--- src/rtl/ex_muldiv_sequencer.sv ---
// Iterative RV32M multiply/divide sequencer for the EXECUTE stage.
// Shift-add multiply or restoring divide over XLEN cycles, then sign and special-case fix-up.
//
// state  | meaning
// IDLE   | waiting for start_i
// CALC   | one multiply/divide step per cycle, XLEN steps
// FIX    | sign correction, special cases, result register load
// DONE   | done_o high for this cycle; a new start may be accepted
module ex_muldiv_sequencer #(
  parameter int XLEN = 32
) (
  input  logic            clk_i,
  input  logic            reset_i,
  input  logic            start_i,
  input  logic [2:0]      op_i,
  input  logic [XLEN-1:0] operand1_i,
  input  logic [XLEN-1:0] operand2_i,
  input  logic            flush_i,
  output logic            busy_o,
  output logic            done_o,
  output logic [XLEN-1:0] result_o
);

  localparam int CW = $clog2(XLEN);
  localparam logic [CW-1:0] LAST = CW'(XLEN - 1);
  localparam logic [XLEN-1:0] MIN_NEG = {1'b1, {(XLEN-1){1'b0}}};

  localparam logic [2:0] OP_MUL    = 3'b000;
  localparam logic [2:0] OP_MULH   = 3'b001;
  localparam logic [2:0] OP_MULHSU = 3'b010;
  localparam logic [2:0] OP_MULHU  = 3'b011;
  localparam logic [2:0] OP_DIV    = 3'b100;
  localparam logic [2:0] OP_DIVU   = 3'b101;
  localparam logic [2:0] OP_REM    = 3'b110;
  localparam logic [2:0] OP_REMU   = 3'b111;

  typedef enum logic [1:0] {S_IDLE, S_CALC, S_FIX, S_DONE} state_t;

  state_t          state;
  logic [CW-1:0]   count;
  logic [2:0]      op_q;
  logic            sign_q;
  logic            div_zero_q;
  logic            ovf_q;
  logic [XLEN-1:0] op1_q;
  logic [XLEN-1:0] opnd_q;
  logic [XLEN-1:0] acc_hi;
  logic [XLEN-1:0] acc_lo;

  logic            accept;
  logic            signed_a, signed_b, a_neg, b_neg, res_neg, ovf_in;
  logic [XLEN-1:0] abs_a, abs_b;
  logic [XLEN:0]   mul_sum;
  logic [XLEN:0]   div_shift;
  logic [XLEN:0]   div_diff;
  logic [2*XLEN-1:0] prod, prod_fix;
  logic [XLEN-1:0] quot_fix, rem_fix, fix_result;

  assign accept = start_i & ~flush_i & ((state == S_IDLE) | (state == S_DONE));
  assign busy_o = accept | (state == S_CALC) | (state == S_FIX);

  // Operands are converted to magnitudes up front; the result sign is restored in FIX.
  always_comb begin
    signed_a = (op_i == OP_MULH) | (op_i == OP_MULHSU) | (op_i == OP_DIV) | (op_i == OP_REM);
    signed_b = (op_i == OP_MULH) | (op_i == OP_DIV) | (op_i == OP_REM);
    a_neg    = signed_a & operand1_i[XLEN-1];
    b_neg    = signed_b & operand2_i[XLEN-1];
    abs_a    = a_neg ? -operand1_i : operand1_i;
    abs_b    = b_neg ? -operand2_i : operand2_i;
    res_neg  = (op_i == OP_REM) ? a_neg : (a_neg ^ b_neg);
    ovf_in   = ((op_i == OP_DIV) | (op_i == OP_REM)) &
               (operand1_i == MIN_NEG) & (operand2_i == '1);
  end

  // acc_lo holds the multiplier (shifting out) or dividend/quotient (shifting through).
  always_comb begin
    mul_sum   = {1'b0, acc_hi} + {1'b0, (acc_lo[0] ? opnd_q : '0)};
    div_shift = {acc_hi, acc_lo[XLEN-1]};
    div_diff  = div_shift - {1'b0, opnd_q};
  end

  always_comb begin
    prod     = {acc_hi, acc_lo};
    prod_fix = sign_q ? -prod : prod;
    quot_fix = sign_q ? -acc_lo : acc_lo;
    rem_fix  = sign_q ? -acc_hi : acc_hi;
    fix_result = '0;
    case (op_q)
      OP_MUL:                        fix_result = prod_fix[XLEN-1:0];
      OP_MULH, OP_MULHSU, OP_MULHU:  fix_result = prod_fix[2*XLEN-1:XLEN];
      OP_DIV, OP_DIVU: begin
        if (div_zero_q)     fix_result = '1;
        else if (ovf_q)     fix_result = MIN_NEG;
        else                fix_result = quot_fix;
      end
      OP_REM, OP_REMU: begin
        if (div_zero_q)     fix_result = op1_q;
        else if (ovf_q)     fix_result = '0;
        else                fix_result = rem_fix;
      end
      default:              fix_result = '0;
    endcase
  end

  always_ff @(posedge clk_i) begin
    if (reset_i) begin
      state      <= S_IDLE;
      count      <= '0;
      op_q       <= '0;
      sign_q     <= 1'b0;
      div_zero_q <= 1'b0;
      ovf_q      <= 1'b0;
      op1_q      <= '0;
      opnd_q     <= '0;
      acc_hi     <= '0;
      acc_lo     <= '0;
      done_o     <= 1'b0;
      result_o   <= '0;
    end else begin
      done_o <= 1'b0;
      case (state)
        S_IDLE, S_DONE: begin
          if (accept) begin
            op_q       <= op_i;
            sign_q     <= res_neg;
            div_zero_q <= (operand2_i == '0);
            ovf_q      <= ovf_in;
            op1_q      <= operand1_i;
            opnd_q     <= abs_b;
            acc_hi     <= '0;
            acc_lo     <= abs_a;
            count      <= '0;
            state      <= S_CALC;
          end else begin
            state <= S_IDLE;
          end
        end
        S_CALC: begin
          if (flush_i) begin
            state <= S_IDLE;
          end else begin
            if (op_q[2]) begin
              if (!div_diff[XLEN]) begin
                acc_hi <= div_diff[XLEN-1:0];
                acc_lo <= {acc_lo[XLEN-2:0], 1'b1};
              end else begin
                acc_hi <= div_shift[XLEN-1:0];
                acc_lo <= {acc_lo[XLEN-2:0], 1'b0};
              end
            end else begin
              acc_hi <= mul_sum[XLEN:1];
              acc_lo <= {mul_sum[0], acc_lo[XLEN-1:1]};
            end
            count <= count + 1'b1;
            if (count == LAST) state <= S_FIX;
          end
        end
        S_FIX: begin
          if (flush_i) begin
            state <= S_IDLE;
          end else begin
            result_o <= fix_result;
            done_o   <= 1'b1;
            state    <= S_DONE;
          end
        end
        default: state <= S_IDLE;
      endcase
    end
  end

endmodule

--- config.mk ---
export PLATFORM = ihp-sg13g2
export DESIGN_NAME = ex_muldiv_sequencer
export DESIGN_NICKNAME = d
export VERILOG_FILES = /design/src/rtl/ex_muldiv_sequencer.sv
export SDC_FILE = /design/constraint.sdc
export NUM_CORES = 1
export LEC_CHECK = 0
export ABC_AREA = 1
export BUFFER_PORTS_ARGS = -buffer_cell sg13g2_buf_4
export CELL_PAD_IN_SITES_DETAIL_PLACEMENT = 0
export CELL_PAD_IN_SITES_GLOBAL_PLACEMENT = 1
export CORE_ASPECT_RATIO = 1.4
export CORE_MARGIN = 20
export CORE_UTILIZATION = 35
export CTS_CLUSTER_DIAMETER = 40
export DETAILED_ROUTE_END_ITERATION = 8
export HOLD_SLACK_MARGIN = 0.03
export PLACE_DENSITY_LB_ADDON = 0.2
export REMOVE_ABC_BUFFERS = 1
export SLEW_MARGIN = 30
export SYNTH_ARGS = -nofsm -noshare
export SYNTH_HDL_FRONTEND = slang
export SYNTH_SLANG_ARGS = --single-unit
--- constraint.sdc ---
create_clock -name clk_i -period 9.8 [get_ports clk_i]
set_input_delay 0.49 -clock clk_i [delete_from_list [all_inputs] [get_ports clk_i]]
set_output_delay 0.49 -clock clk_i [all_outputs]
set_load 0.005 [all_outputs]
# Word-level counts from Yosys, hierarchy flattened
# Index checks and enable logic that the tools add are counted.
[word_totals] reg_bits=174 elab_cells=101 out_inout_bits=34
[op_classes] n_eq_ne=20 addsub=8 reduce_logical=12 mux=31 bitwise_logic=18
[op_table] op="two-way mux 32 bit" n=16
[op_table] op="negator 32 bit" n=4
[op_table] op="one-hot mux 32 bit (2 select lines)" n=2
[op_table] op="one-hot mux 32 bit (4 select lines)" n=1
[op_table] op="== test 32 bit, second input constant" n=2
[op_table] op="two-way mux 64 bit" n=1
[op_table] op="negator 64 bit" n=1
[op_table] op="adder 32 x 32 -> 33 bit" n=1
[op_table] op="subtractor 33 x 32 -> 33 bit" n=1
[op_table] op="zero test 32 bit" n=1
[op_table] op="== test 3 bit, second input constant" n=6
[op_table] op="two-way mux 5 bit" n=2
[op_table] op="one-hot mux 5 bit (2 select lines)" n=1
[op_table] op="== test 3 x 2 -> 1 bit, second input constant" n=3
[op_table] op="bitwise OR 1 bit" n=9
[op_table] op="OR reduction 2 bit" n=4
[op_table] op="bitwise AND 1 bit" n=6
[op_table] op="== test 3 x 1 -> 1 bit, second input constant" n=2
[op_table] op="two-way mux 2 bit" n=3
[op_table] op="one-hot mux 2 bit (3 select lines)" n=1
[op_table] op="adder 5 x 1 -> 5 bit, second input constant" n=1
[op_table] op="== test 5 bit, second input constant" n=1
[op_table] op="== test 2 bit, second input constant" n=2
[op_table] op="two-way mux 1 bit" n=4
[op_table] op="other kinds (11)" n=14

# Logic depth before layout (Yosys ltp)
# Gate-level depths: netlist of the first run.
[depth] ltp_word=8 mapped_depth=45 ltp_nobuf=42

# Least setup slack after synthesis of the first run
# OpenSTA, ideal clock, no wires.
[synth_path] path_kind="input -> register" start="input port operand1_i[0]" end="register acc_lo[31]" t_required_ns=9.677 arrival_time_ns=3.113 path_buffers=1 path_stages=37 path_slack_ns=6.564 cell_sequence="buf_8 nor2_2 nand3b_1 nor2_2 inv_1 nor3_2 nand3_1 nor2_2 inv_1 nor3_1 nand2_2 nor2_1 inv_1 nor2_1 inv_1 nor3_2 nand2_2 nor2_1 inv_1 nor2_2 inv_1 nor3_2 nand2_2 nor2_1 inv_1 nor2_2 inv_1 nor3_1 nand2_2 nor2_1 inv_1 nor2_2 inv_1 nor3_2 nand2b_1 a22oi_1 a21oi_1"
[synth_between] elab_chain_cells=4
[synth_rtl] element="from (decl)" line="16" rtl="input logic [XLEN-1:0] operand1_i,"
[synth_rtl] element="negator 32 bit" line="68" rtl="abs_a = a_neg ? -operand1_i : operand1_i;"
[synth_rtl] element="two-way mux 32 bit" line="68"
[synth_rtl] element="two-way mux 32 bit" line="123" rtl="if (accept) begin"
[synth_rtl] element="one-hot mux 32 bit (2 select lines)" line="121" rtl="case (state)"
[synth_rtl] element="to (signal assigned)" line="131" rtl="acc_lo <= abs_a;"
[synth_rtl] element="to (signal assigned)" line="145" rtl="acc_lo <= {acc_lo[XLEN-2:0], 1'b1};"
[synth_rtl] element="to (signal assigned)" line="148" rtl="acc_lo <= {acc_lo[XLEN-2:0], 1'b0};"
[synth_rtl] element="to (decl)" line="48" rtl="logic [XLEN-1:0] acc_lo;"
# Every way passes these cells. The select of a mux whose other input is x is not followed.
# A chain may end at the register's enable or synchronous reset.

# Final worst setup path of the first run
[layout_path] start="register acc_lo[0]" end="register result_o[25]"
[layout_between] elab_chain_cells=5 elab_cells_between_ends=7 classes_between="add/sub: 2; mux: 5"
[layout_rtl] element="negator 32 bit" line="85" rtl="quot_fix = sign_q ? -acc_lo : acc_lo;"
[layout_rtl] element="two-way mux 32 bit" line="85"
[layout_rtl] element="two-way mux 32 bit" line="93" rtl="else if (ovf_q) fix_result = MIN_NEG;"
[layout_rtl] element="two-way mux 32 bit" line="92" rtl="if (div_zero_q) fix_result = '1;"
[layout_rtl] element="one-hot mux 32 bit (4 select lines) *" line="88" rtl="case (op_q)"
[layout_rtl] element="to (signal assigned)" line="162" rtl="result_o <= fix_result;"
[layout_rtl] element="to (decl)" line="21" rtl="output logic [XLEN-1:0] result_o"
# Mark *: on every way between the ends. The rest lies on a longest branch, timed or not.

==> run_results.csv, run 1 <==
group,metric,value,unit
detailed_routing,ant_nets,0,
critical_path,worstPathMaxFanout,8,
critical_path,crit_required,9980,ps
clocking,worstSkewPairLatency,320,ps
global_route,antenna_found_initial,0,
layout,synthToLayoutAreaGrowth,14.1,%
clocking,cts.htree.levels,5,
clocking,cts_sinks,174,
floorplan,pin_count,105,
layout,drive_gt1_share,8.45,%
logic_synthesis,ys_ff_latch,174,
floorplan,die_h,377,µm
logic_synthesis,syn_inst,2391,
sta,fmax,0.252,GHz
floorplan,core,79800,µm²
sta,finalSetupViolCount,0,
pwr,leakage,3080,nW
sta,tns,0,ps
global_route,grt_pass1_vias,16300,
sta,slew_violations,0,
logic_synthesis,yosysTopAreaCellShare,30.1,%
sta,fin_crit_sh,40.5,%
worst_hold_path,holdPathStages,2,
place,dp_hpwl,63100,µm
sta,relSlewSlack,68.1,%
detailed_routing,drt_iter0_drc,887,
clocking,cts.reportedPaths.clkPinSlew,20,ps
worst_hold_path,hold_end,"op1_q[14]",
logic_synthesis,avgSynthCellArea,11.9,µm²
critical_path,worst-setup-path-type,"flip-flop to flip-flop",
worst_hold_path,worstHoldStart,"op1_q[14]",
clocking,cts_buffers,49,
sta,skew,32.1,ps
clocking,hold_buffers,0,
logic_synthesis,synth_top_area_cell,"dfrbpq_1",
critical_path,r2r.worst_path.cells,40,
worst_hold_path,hold_class,"flip-flop to flip-flop",
critical_path,rrSetupSlack,5830,ps
logic_synthesis,synth.area.top_cells,"dfrbpq_1, a21oi_1, nand2_1",
logic_synthesis,ys_seq_area_share,30.1,%
detailed_routing,avgRoutedWirePerCell,28.5,µm
floorplan,die-width,280,µm
logic_synthesis,ys_warn_count,1,
critical_path,critPathTopFamily,"simple AND/OR/NAND/NOR gates",
clocking,clockBufferDepth,3,
critical_path,cpMaxStageDelayCell,"a21oi_2",
outcome,status,"finished, violations left",
critical_path,reg2reg_to,"result_o[25]",
floorplan,fp-row-count,88,
detailed_routing,vias,16600,
logic_synthesis,synthTopCellsByCount,"nand2_1, a21oi_1, o21ai_1",
critical_path,path_common_cell,"nor2_2",
floorplan,die_area,106000,µm²
detailed_routing,drt_wl_total,76900,µm
sta,tightest_slew,799,ps
detailed_routing,viasPerCell,6.17,
critical_path,cpPeakStageDelay,240,ps
clocking,cts_setup_buffers,0,
layout,n_antenna_cell,0,
sta,finalHoldViolCount,0,
logic_synthesis,mappedNetlistArea,28300,µm²
detailed_routing,drt_first_pass_iters,4,
layout,final_nets,2757,
critical_path,crit_path_end_kind,"flip-flop",
critical_path,r2r-start,"acc_lo[0]",
logic_synthesis,synth-main-ff-cell,"dfrbpq_1",
clocking,cts_resized,0,
global_route,grt-ovfl-total,0,
critical_path,cp.arrival,4150,ps
layout,design_area,32300,µm²
logic_synthesis,yosysMostFrequentCell,"nand2_1",
detailed_routing,remaining_drc_errors,0,
critical_path,crit_buf_inv,11,
global_route,grtUsageTotal,9.43,%
flow_run,cap_violations,0,
global_route,grt_pass1_wl,115000,µm
critical_path,startpoint_type,"flip-flop",
place,place_congestion,0.496,
outcome,violations,"fanout limit",
place,dpl_cell_area,30000,µm²
clocking,cts_tree,"done",
global_route,grt_max_degree,17,
pwr,p_per_area,74.1,nW/µm²
floorplan,initial_core_util,35.5,%
sta,layout_min_cycle_time,3970,ps
sta,rsz0062_at_grt,"false",
clocking,clock_tree.root_cell,"buf_16",
place,port_buffers,104,
logic_synthesis,netlist-cell-type-count,39,
floorplan,taps,0,
sta,drv_fanout,1,
pwr,irDropWorstVdd,0.00426,V
-- tightest hold or removal path: stages, from the launching register on --
cell and delay (ps):
dfrbpq_1 170, inv_1 30, a21oi_1 50
-- registers in the layout, summed over array words and instances, names as in the netlist --
signal	flops
acc_hi	32
acc_lo	32
count	5
div_zero_q	1
done_o	1
op1_q	32
op_q	3
opnd_q	32
ovf_q	1
result_o	32
sign_q	1
state	2
-- logic make-up (layout without fill, tap and decap cells) --
kind of cell	count (synthesis)	after routing	share of synthesized area [%]
flip-flops	174	174	30.1
other	1	174	0.0256
AND/OR/NAND/NOR	988	988	28.9
XOR/XNOR	79	79	4.05
AO/OA/AOI/OAI	688	688	23.6
buffers and inverters	461	595	13.4
-- worst max-delay path by stage --
stage,from,endpoint,slack [ps],cells past startpoint
2_1_floorplan,start_i,acc_lo[0],5630,5
3_3_place_gp,acc_lo[0],result_o[1],5920,40
3_5_place_dp,acc_lo[0],result_o[25],5860,40
4_1_cts,acc_lo[0],result_o[25],5850,40
5_1_grt,acc_hi[0],acc_hi[10],5330,42
6_report,acc_lo[0],result_o[25],5830,40
-- final cells by class --
class | instances | area, µm²
fillers | 5325 | 47500
multi-input cells | 1755 | 16000
flip-flops and latches | 174 | 8520
repair buffers | 277 | 2770
clock buffers | 49 | 2220
inverters | 255 | 1460
tie cells | 174 | 1260
clock inverters | 14 | 76.2
-- per-stage QoR --
| step | std cells | power [W] | utilization, % | hold slack, ps | worst slack (ps) |
|---|---|---|---|---|---|
| floorplan | 2358 | 0.00124 | - | 267 | 5630 |
| global placement | 2635 | 0.00137 | 37.6 | 281 | 5920 |
| detailed placement | 2635 | 0.00137 | 37.6 | 281 | 5860 |
| CTS | 2698 | 0.00240 | 40.5 | 293 | 5850 |
| global route | 2698 | 0.00248 | 40.5 | 231 | 5330 |
| finish | 2698 | 0.00240 | 40.5 | 290 | 5830 |
-- cells in the final DEF (no fill, tap or decap) --
master	n
or3_1	1
inv_2	17
or2_1	1
buf_16	49
a221oi_1	48
nor2b_1	34
nor2_2	25
and3_1	9
nand2_2	12
tiehi	174
o21ai_1	243
nor3_1	85
a21oi_1	316
nor4_1	11
nor3_2	11
dfrbpq_1	174
inv_8	1
inv_1	246
a22oi_1	67
nand4_1	19
and4_1	2
nor4_2	1
nand2b_1	38
nand3_1	92
inv_4	5
a21oi_2	2
a21o_1	12
nand2_1	390
nand3b_1	23
and2_1	9
xnor2_1	60
buf_1	173
buf_4	104
nor2_1	224
xor2_1	19
nor2b_2	1
-- metal layers --
layer	vias to the layer above	wire, µm	track usage (%)
Metal4	5	3220	0.231
Metal2	7679	39800	23.1
Metal1	8511	-	-
Metal3	443	33900	15.1
Metal5	-	24	0
-- report_power, final --
part	internal, W	total (W)	switching (W)
combinational	0.000108	0.000329	0.000220
clock	0.000729	0.00103	0.000300
sequential	0.00101	0.00104	0.0000241
total	0.00185	0.00240	0.000544
Note: power is estimated with default switching activity, not from simulation.
==> run 2, diff against run 1 <==
Settings changed: ABC_AREA 1 to 0.
Clock period 9.8 ns to 3.7 ns, I/O delays scaled along.
==> run 2 against run 1 <==
Effect of this change: the run still ends with fanout limit unresolved; routed wire length is 11% higher; register-to-register slack worse by 5300 ps; clock power grew to 2.7 times the previous value; power grew to 2.6 times the previous value; synthesized cell count is 5.5% higher; global-route usage is 0.27 points higher; sequential power grew to 2.6 times the previous value; first-iteration DRC count is 31% higher; final area is 9.2% higher; fmax is 24% higher; combinational power is 130% higher; critical path type unchanged; critical endpoint is now acc_hi[31]; largest cell class unchanged; largest power group is now clock.
==> run_results.csv, run 2 <==
group,metric,value,unit
clocking,worstSkewPairLatency,300,ps
critical_path,r2r-start,"acc_lo[0]",
global_route,grt_max_degree,17,
detailed_routing,wl_metal2,43700,µm
critical_path,cp.arrival,3350,ps
critical_path,crit_path_end_kind,"flip-flop",
layout,fin_cells,2783,
detailed_routing,drt_wl_total,85600,µm
logic_synthesis,yosysTopAreaCellShare,27.6,%
sta,slew_violations,0,
outcome,violations,"fanout limit",
detailed_routing,remaining_drc_errors,0,
floorplan,die_h,392,µm
sta,finalSetupViolCount,0,
layout,design_area,35300,µm²
clocking,cts.reportedPaths.clkPinSlew,20,ps
sta,layout_min_cycle_time,3190,ps
critical_path,worstPathMaxFanout,8,
critical_path,cp-startpoint,"acc_lo[0]",
clocking,cts.htree.levels,5,
floorplan,core,87300,µm²
outcome,status,"finished, violations left",
logic_synthesis,syn_inst,2522,
detailed_routing,viasPerCell,6.40,
sta,relSlewSlack,77.8,%
critical_path,worst-setup-path-type,"flip-flop to flip-flop",
logic_synthesis,avgSynthCellArea,12.3,µm²
clocking,cts_sinks,174,
sta,fmax,0.313,GHz
place,dp.cells,2700,
clocking,cts_setup_buffers,0,
floorplan,fp-row-count,92,
detailed_routing,vias,17800,
floorplan,die_area,114000,µm²
logic_synthesis,synth.area.top_cells,"dfrbpq_1, xnor2_1, o21ai_1",
critical_path,crit_required,3860,ps
detailed_routing,drt_iter0_drc,1164,
floorplan,die-width,291,µm
sta,layout_setup_ws,508,ps
logic_synthesis,synthTopCellsByCount,"nand2_1, nor2_1, buf_1",
pwr,p_total,0.00620,W
layout,final_nets,2842,
logic_synthesis,ys_ff_latch,174,
global_route,grtUsageTotal,9.71,%
place,place_congestion,0.500,
global_route,grt-ovfl-total,0,
clocking,cts_buffers,49,
critical_path,reg2reg_to,"acc_hi[31]",
logic_synthesis,mappedNetlistArea,30900,µm²
pwr,leakage,3390,nW
detailed_routing,avgRoutedWirePerCell,30.8,µm
layout,drive_gt1_share,6.36,%
critical_path,endpoint,"acc_hi[31]",
critical_path,startpoint_type,"flip-flop",
layout,final_common_cell,"nand2_1",
global_route,grt_pass1_vias,17400,
layout,final_cell_mix,"nand2_1, nor2_1, o21ai_1",
place,dp_slack,543,ps
clocking,clock_tree.root_cell,"buf_16",
detailed_routing,routed-wl-metal4,4550,µm
logic_synthesis,synth-main-ff-cell,"dfrbpq_1",
global_route,antenna_found_initial,0,
floorplan,initial_core_util,35.4,%
place,dp_hpwl,69800,µm
detailed_routing,drt_first_pass_iters,5,
critical_path,r2r.worst_path.cells,16,
pwr,p_per_area,175,nW/µm²
sta,fin_crit_sh,86.3,%
logic_synthesis,synth_top_area_cell,"dfrbpq_1",
worst_hold_path,hold_class,"input port to flip-flop",
clocking,cts_resized,0,
detailed_routing,ant_nets,0,
global_route,grt_pass1_wl,127000,µm
sta,rsz0062_at_grt,"false",
logic_synthesis,ys_warn_count,1,
critical_path,rrSetupSlack,510,ps
sta,tns,0,ps
clocking,cts_tree,"done",
sta,finalHoldViolCount,0,
sta,skew,6.12,ps
logic_synthesis,ys_seq_area_share,27.6,%
layout,fillers,5731,
pwr,irDropWorstVdd,0.00868,V
place,port_buffers,104,
layout,synthToLayoutAreaGrowth,14.1,%
clocking,clockBufferDepth,3,
place,dpl_cell_area,32700,µm²
layout,n_antenna_cell,0,
floorplan,pin_count,105,
detailed_routing,wl_metal3,37300,µm
flow_run,cap_violations,0,
sta,drv_fanout,1,
logic_synthesis,netlist-cell-type-count,39,
sta,tightest_slew,556,ps
floorplan,taps,0,
logic_synthesis,yosysMostFrequentCell,"nand2_1",
[run 2: stage by stage]
stage | utilization [%] | hold slack [ps]
floorplan | - | 238
global placement | 37.5 | 297
detailed placement | 37.5 | 299
CTS | 40.5 | 30.1
global route | 40.5 | 33.0
finish | 40.5 | 76.8
[run 2: metal layers]
layer   vias to the layer above  track usage (%)  share of wire (%)
Metal3                      617             15.0                 44
Metal4                       10            0.426                5.3
Metal1                     8963                -                  -
Metal2                     8214             24.4                 51
Metal5                        -                0               0.13
[run 2: kinds of logic after synthesis]
logic type | share of synthesized area (%)
buffers and inverters | 10.6
XOR/XNOR | 12.3
AO/OA/AOI/OAI | 21.5
multiplexers | 1.17
other | 0.0235
AND/OR/NAND/NOR | 26.8
flip-flops | 27.6
[run 2: worst min-delay path by stage]
| stage | startpoint | endpoint | slack, ps | cells after the start |
|---|---|---|---|---|
| floorplan | reset_i | acc_hi[22] | 240 | 1 |
| global placement | op1_q[30] | op1_q[30] | 300 | 2 |
| detailed placement | op1_q[29] | op1_q[29] | 300 | 2 |
| CTS | operand1_i[23] | op1_q[23] | 30 | 3 |
| global route | operand1_i[15] | op1_q[15] | 30 | 3 |
| finish | operand1_i[30] | op1_q[30] | 80 | 3 |
[run 2: timing repair]
item | in CTS | in global routing
hold buffers | 20 | 0
hold endpoints to repair | 18 | 0
endpoints found under the setup margin | 0 | 0
[run 2: critical path, stage by stage, from the launching register on]
cell	delay [ps]
dfrbpq_1	230
buf_1	170
buf_2	170
buf_1	190
nand2_1	140
xnor2_1	150
nor2_1	150
nand3_1	280
nor4_1	210
a21oi_1	170
and4_1	150
a221oi_1	180
nor4_1	140
a221oi_1	270
a21oi_1	120
or4_1	170
a221oi_1	140
[run 2: area by class of cell]
class / count / area, µm² / area share, %
sequential: 174 / 8520 / 24.1
tie: 174 / 1260 / 3.58
clock buffer: 49 / 2220 / 6.29
timing repair buffer: 361 / 3630 / 10.3
multi-input combinational: 1925 / 19100 / 54.2
inverter: 86 / 470 / 1.33
clock inverter: 14 / 76.2 / 0.216
[run 2: report_power, final]
group / switching, W / internal, W
sequential: 0.0000658 / 0.00264
clock: 0.000806 / 0.00193
combinational: 0.000462 / 0.000291
total: 0.00133 / 0.00486
==> run 3, diff against run 2 <==
==> constraint.sdc (replaced) <==
create_clock -name clk_i -period 3.7 [get_ports clk_i]
set_input_delay 0.37 -clock clk_i [delete_from_list [all_inputs] [get_ports clk_i]]
set_output_delay 0.37 -clock clk_i [all_outputs]
set_load 0.005 [all_outputs]
==> run 3 against run 2 <==
Effect of this change: the flow still finishes with violations (fanout limit); sequential cell count unchanged; critical path depth fell by 1; die area unchanged; combinational power shrank 3%; clock power is essentially flat; first-iteration DRC count is 9.3% lower; global-route usage shrank 0.090 points; critical path type unchanged; largest power group unchanged.
==> run_results.csv, run 3 (synthesis gave the netlist of run 2 again) <==
group,metric,value,unit
critical_path,endpoint,"acc_hi[31]",
detailed_routing,remaining_drc_errors,0,
layout,design_area,34900,µm²
layout,fillers,5786,
sta,fmax,0.319,GHz
layout,final_common_cell,"nand2_1",
clocking,cts.htree.levels,5,
global_route,grtUsageTotal,9.62,%
critical_path,worst-setup-path-type,"flip-flop to flip-flop",
flow_run,cap_violations,0,
detailed_routing,viasPerCell,6.43,
worst_hold_path,worstHoldStart,"flush_i",
floorplan,taps,0,
place,place_congestion,0.498,
global_route,grt_max_degree,17,
layout,synthToLayoutAreaGrowth,12.8,%
place,dp.cells,2697,
detailed_routing,avgRoutedWirePerCell,30.9,µm
floorplan,initial_core_util,35.4,%
outcome,violations,"fanout limit",
critical_path,crit_path_end_kind,"flip-flop",
clocking,cts_buffers,49,
worst_hold_path,holdPathStages,2,
critical_path,cp-startpoint,"acc_lo[0]",
sta,finalSetupViolCount,0,
pwr,leakage,3400,nW
critical_path,worstPathMaxFanout,8,
detailed_routing,ant_nets,0,
pwr,irDropWorstVdd,0.00509,V
sta,tns,0,ps
sta,tightest_slew,707,ps
sta,layout_min_cycle_time,3130,ps
clocking,hold_buffers,0,
pwr,p_per_area,177,nW/µm²
sta,rsz0062_at_grt,"false",
floorplan,core,87300,µm²
critical_path,cpPeakStageDelay,390,ps
critical_path,crit_chain,"buf_1, buf_1, nand2_1, or4_1, a21oi_1, a221oi_1, o21ai_1, a21o_1, a21oi_1, a221oi_1, nor4_1, a221oi_1, a21oi_1, or4_1, a221oi_1",
clocking,cts_resized,0,
critical_path,cp.arrival,3300,ps
critical_path,path_common_cell,"a221oi_1",
critical_path,r2r.worst_path.cells,15,
clocking,clock_tree.root_cell,"buf_16",
pwr,p_total,0.00618,W
layout,fin_cells,2760,
clocking,clockBufferDepth,3,
floorplan,die-width,291,µm
floorplan,fp-row-count,92,
detailed_routing,drt_wl_total,85200,µm
global_route,grt_pass1_wl,127000,µm
worst_hold_path,hold_class,"input port to flip-flop",
place,dpl_cell_area,32600,µm²
sta,slew_violations,0,
critical_path,reg2reg_to,"acc_hi[31]",
clocking,worstSkewPairLatency,310,ps
place,dp_hpwl,70000,µm
place,port_buffers,104,
critical_path,cpMaxStageDelayCell,"o21ai_1",
sta,skew,18.9,ps
sta,relSlewSlack,71.8,%
layout,final_util,40.0,%
global_route,antenna_found_initial,1,
clocking,cts_tree,"done",
sta,fin_crit_sh,84.7,%
layout,drive_gt1_share,6.34,%
floorplan,die_area,114000,µm²
floorplan,pin_count,105,
sta,finalHoldViolCount,0,
outcome,status,"finished, violations left",
clocking,cts_sinks,174,
layout,final_cell_mix,"nand2_1, nor2_1, o21ai_1",
sta,drv_fanout,1,
floorplan,die_h,392,µm
critical_path,rrSetupSlack,570,ps
clocking,cts_setup_buffers,0,
clocking,cts.reportedPaths.clkPinSlew,20,ps
critical_path,crit_required,3870,ps
layout,n_antenna_cell,0,
global_route,grt-ovfl-total,0,
critical_path,startpoint_type,"flip-flop",
critical_path,r2r-start,"acc_lo[0]",
global_route,grt_pass1_vias,17400,
detailed_routing,vias,17700,
detailed_routing,drt_iter0_drc,1056,
layout,final_nets,2819,
detailed_routing,drt_first_pass_iters,5,
-- run 3: changes by cell type in the layout (fill, tap and decap cells not counted), sizes merged --
cell	before	now
dlygate4sd3	20	0
buf	390	387
-- run 3: cell type report --
class                   count  area (µm²)  area share, %
inverters                  86         470           1.35
clock inverters            14        76.2          0.218
tie cells                 174        1260           3.62
repair buffers            338        3220           9.23
clock buffers              49        2220           6.37
multi-input cells        1925       19100           54.8
flip-flops and latches    174        8520           24.4
-- run 3: how the worst min path moves through the flow --
stage / endpoint / slack, ps
after CTS: done_o / 190
after floorplan: op1_q[0] / 270
final: done_o / 230
after detailed placement: op1_q[0] / 290
after global placement: op1_q[0] / 290
after global routing: done_o / 160
-- run 3: power by group --
| part | switching (W) | internal, W |
|---|---|---|
| Clock | 0.000806 | 0.00193 |
| Combinational | 0.000456 | 0.000277 |
| Sequential | 0.0000668 | 0.00264 |
| Total | 0.00133 | 0.00485 |
-- run 3: worst max-delay path, delay by kind of cell, from the launching register on --
kind	cells	cell delay (ps)
AO/OA/AOI/OAI	9	1720
buffers and inverters	2	390
flip-flops	1	280
AND/OR/NAND/NOR	4	630
-- run 3: through the flow --
stage | hold WS (ps) | worst slack (ps)
after global routing | 156 | 342
final | 235 | 567
after floorplan | 267 | -1530
after detailed placement | 291 | 367
after CTS | 186 | 603
after global placement | 288 | 397
-- run 3: per-layer routing --
| layer | track usage (%) | routed length, µm |
|---|---|---|
| Metal5 | 0 | 112 |
| Metal4 | 0.299 | 4170 |
| Metal3 | 15.1 | 37300 |
| Metal2 | 24.0 | 43600 |
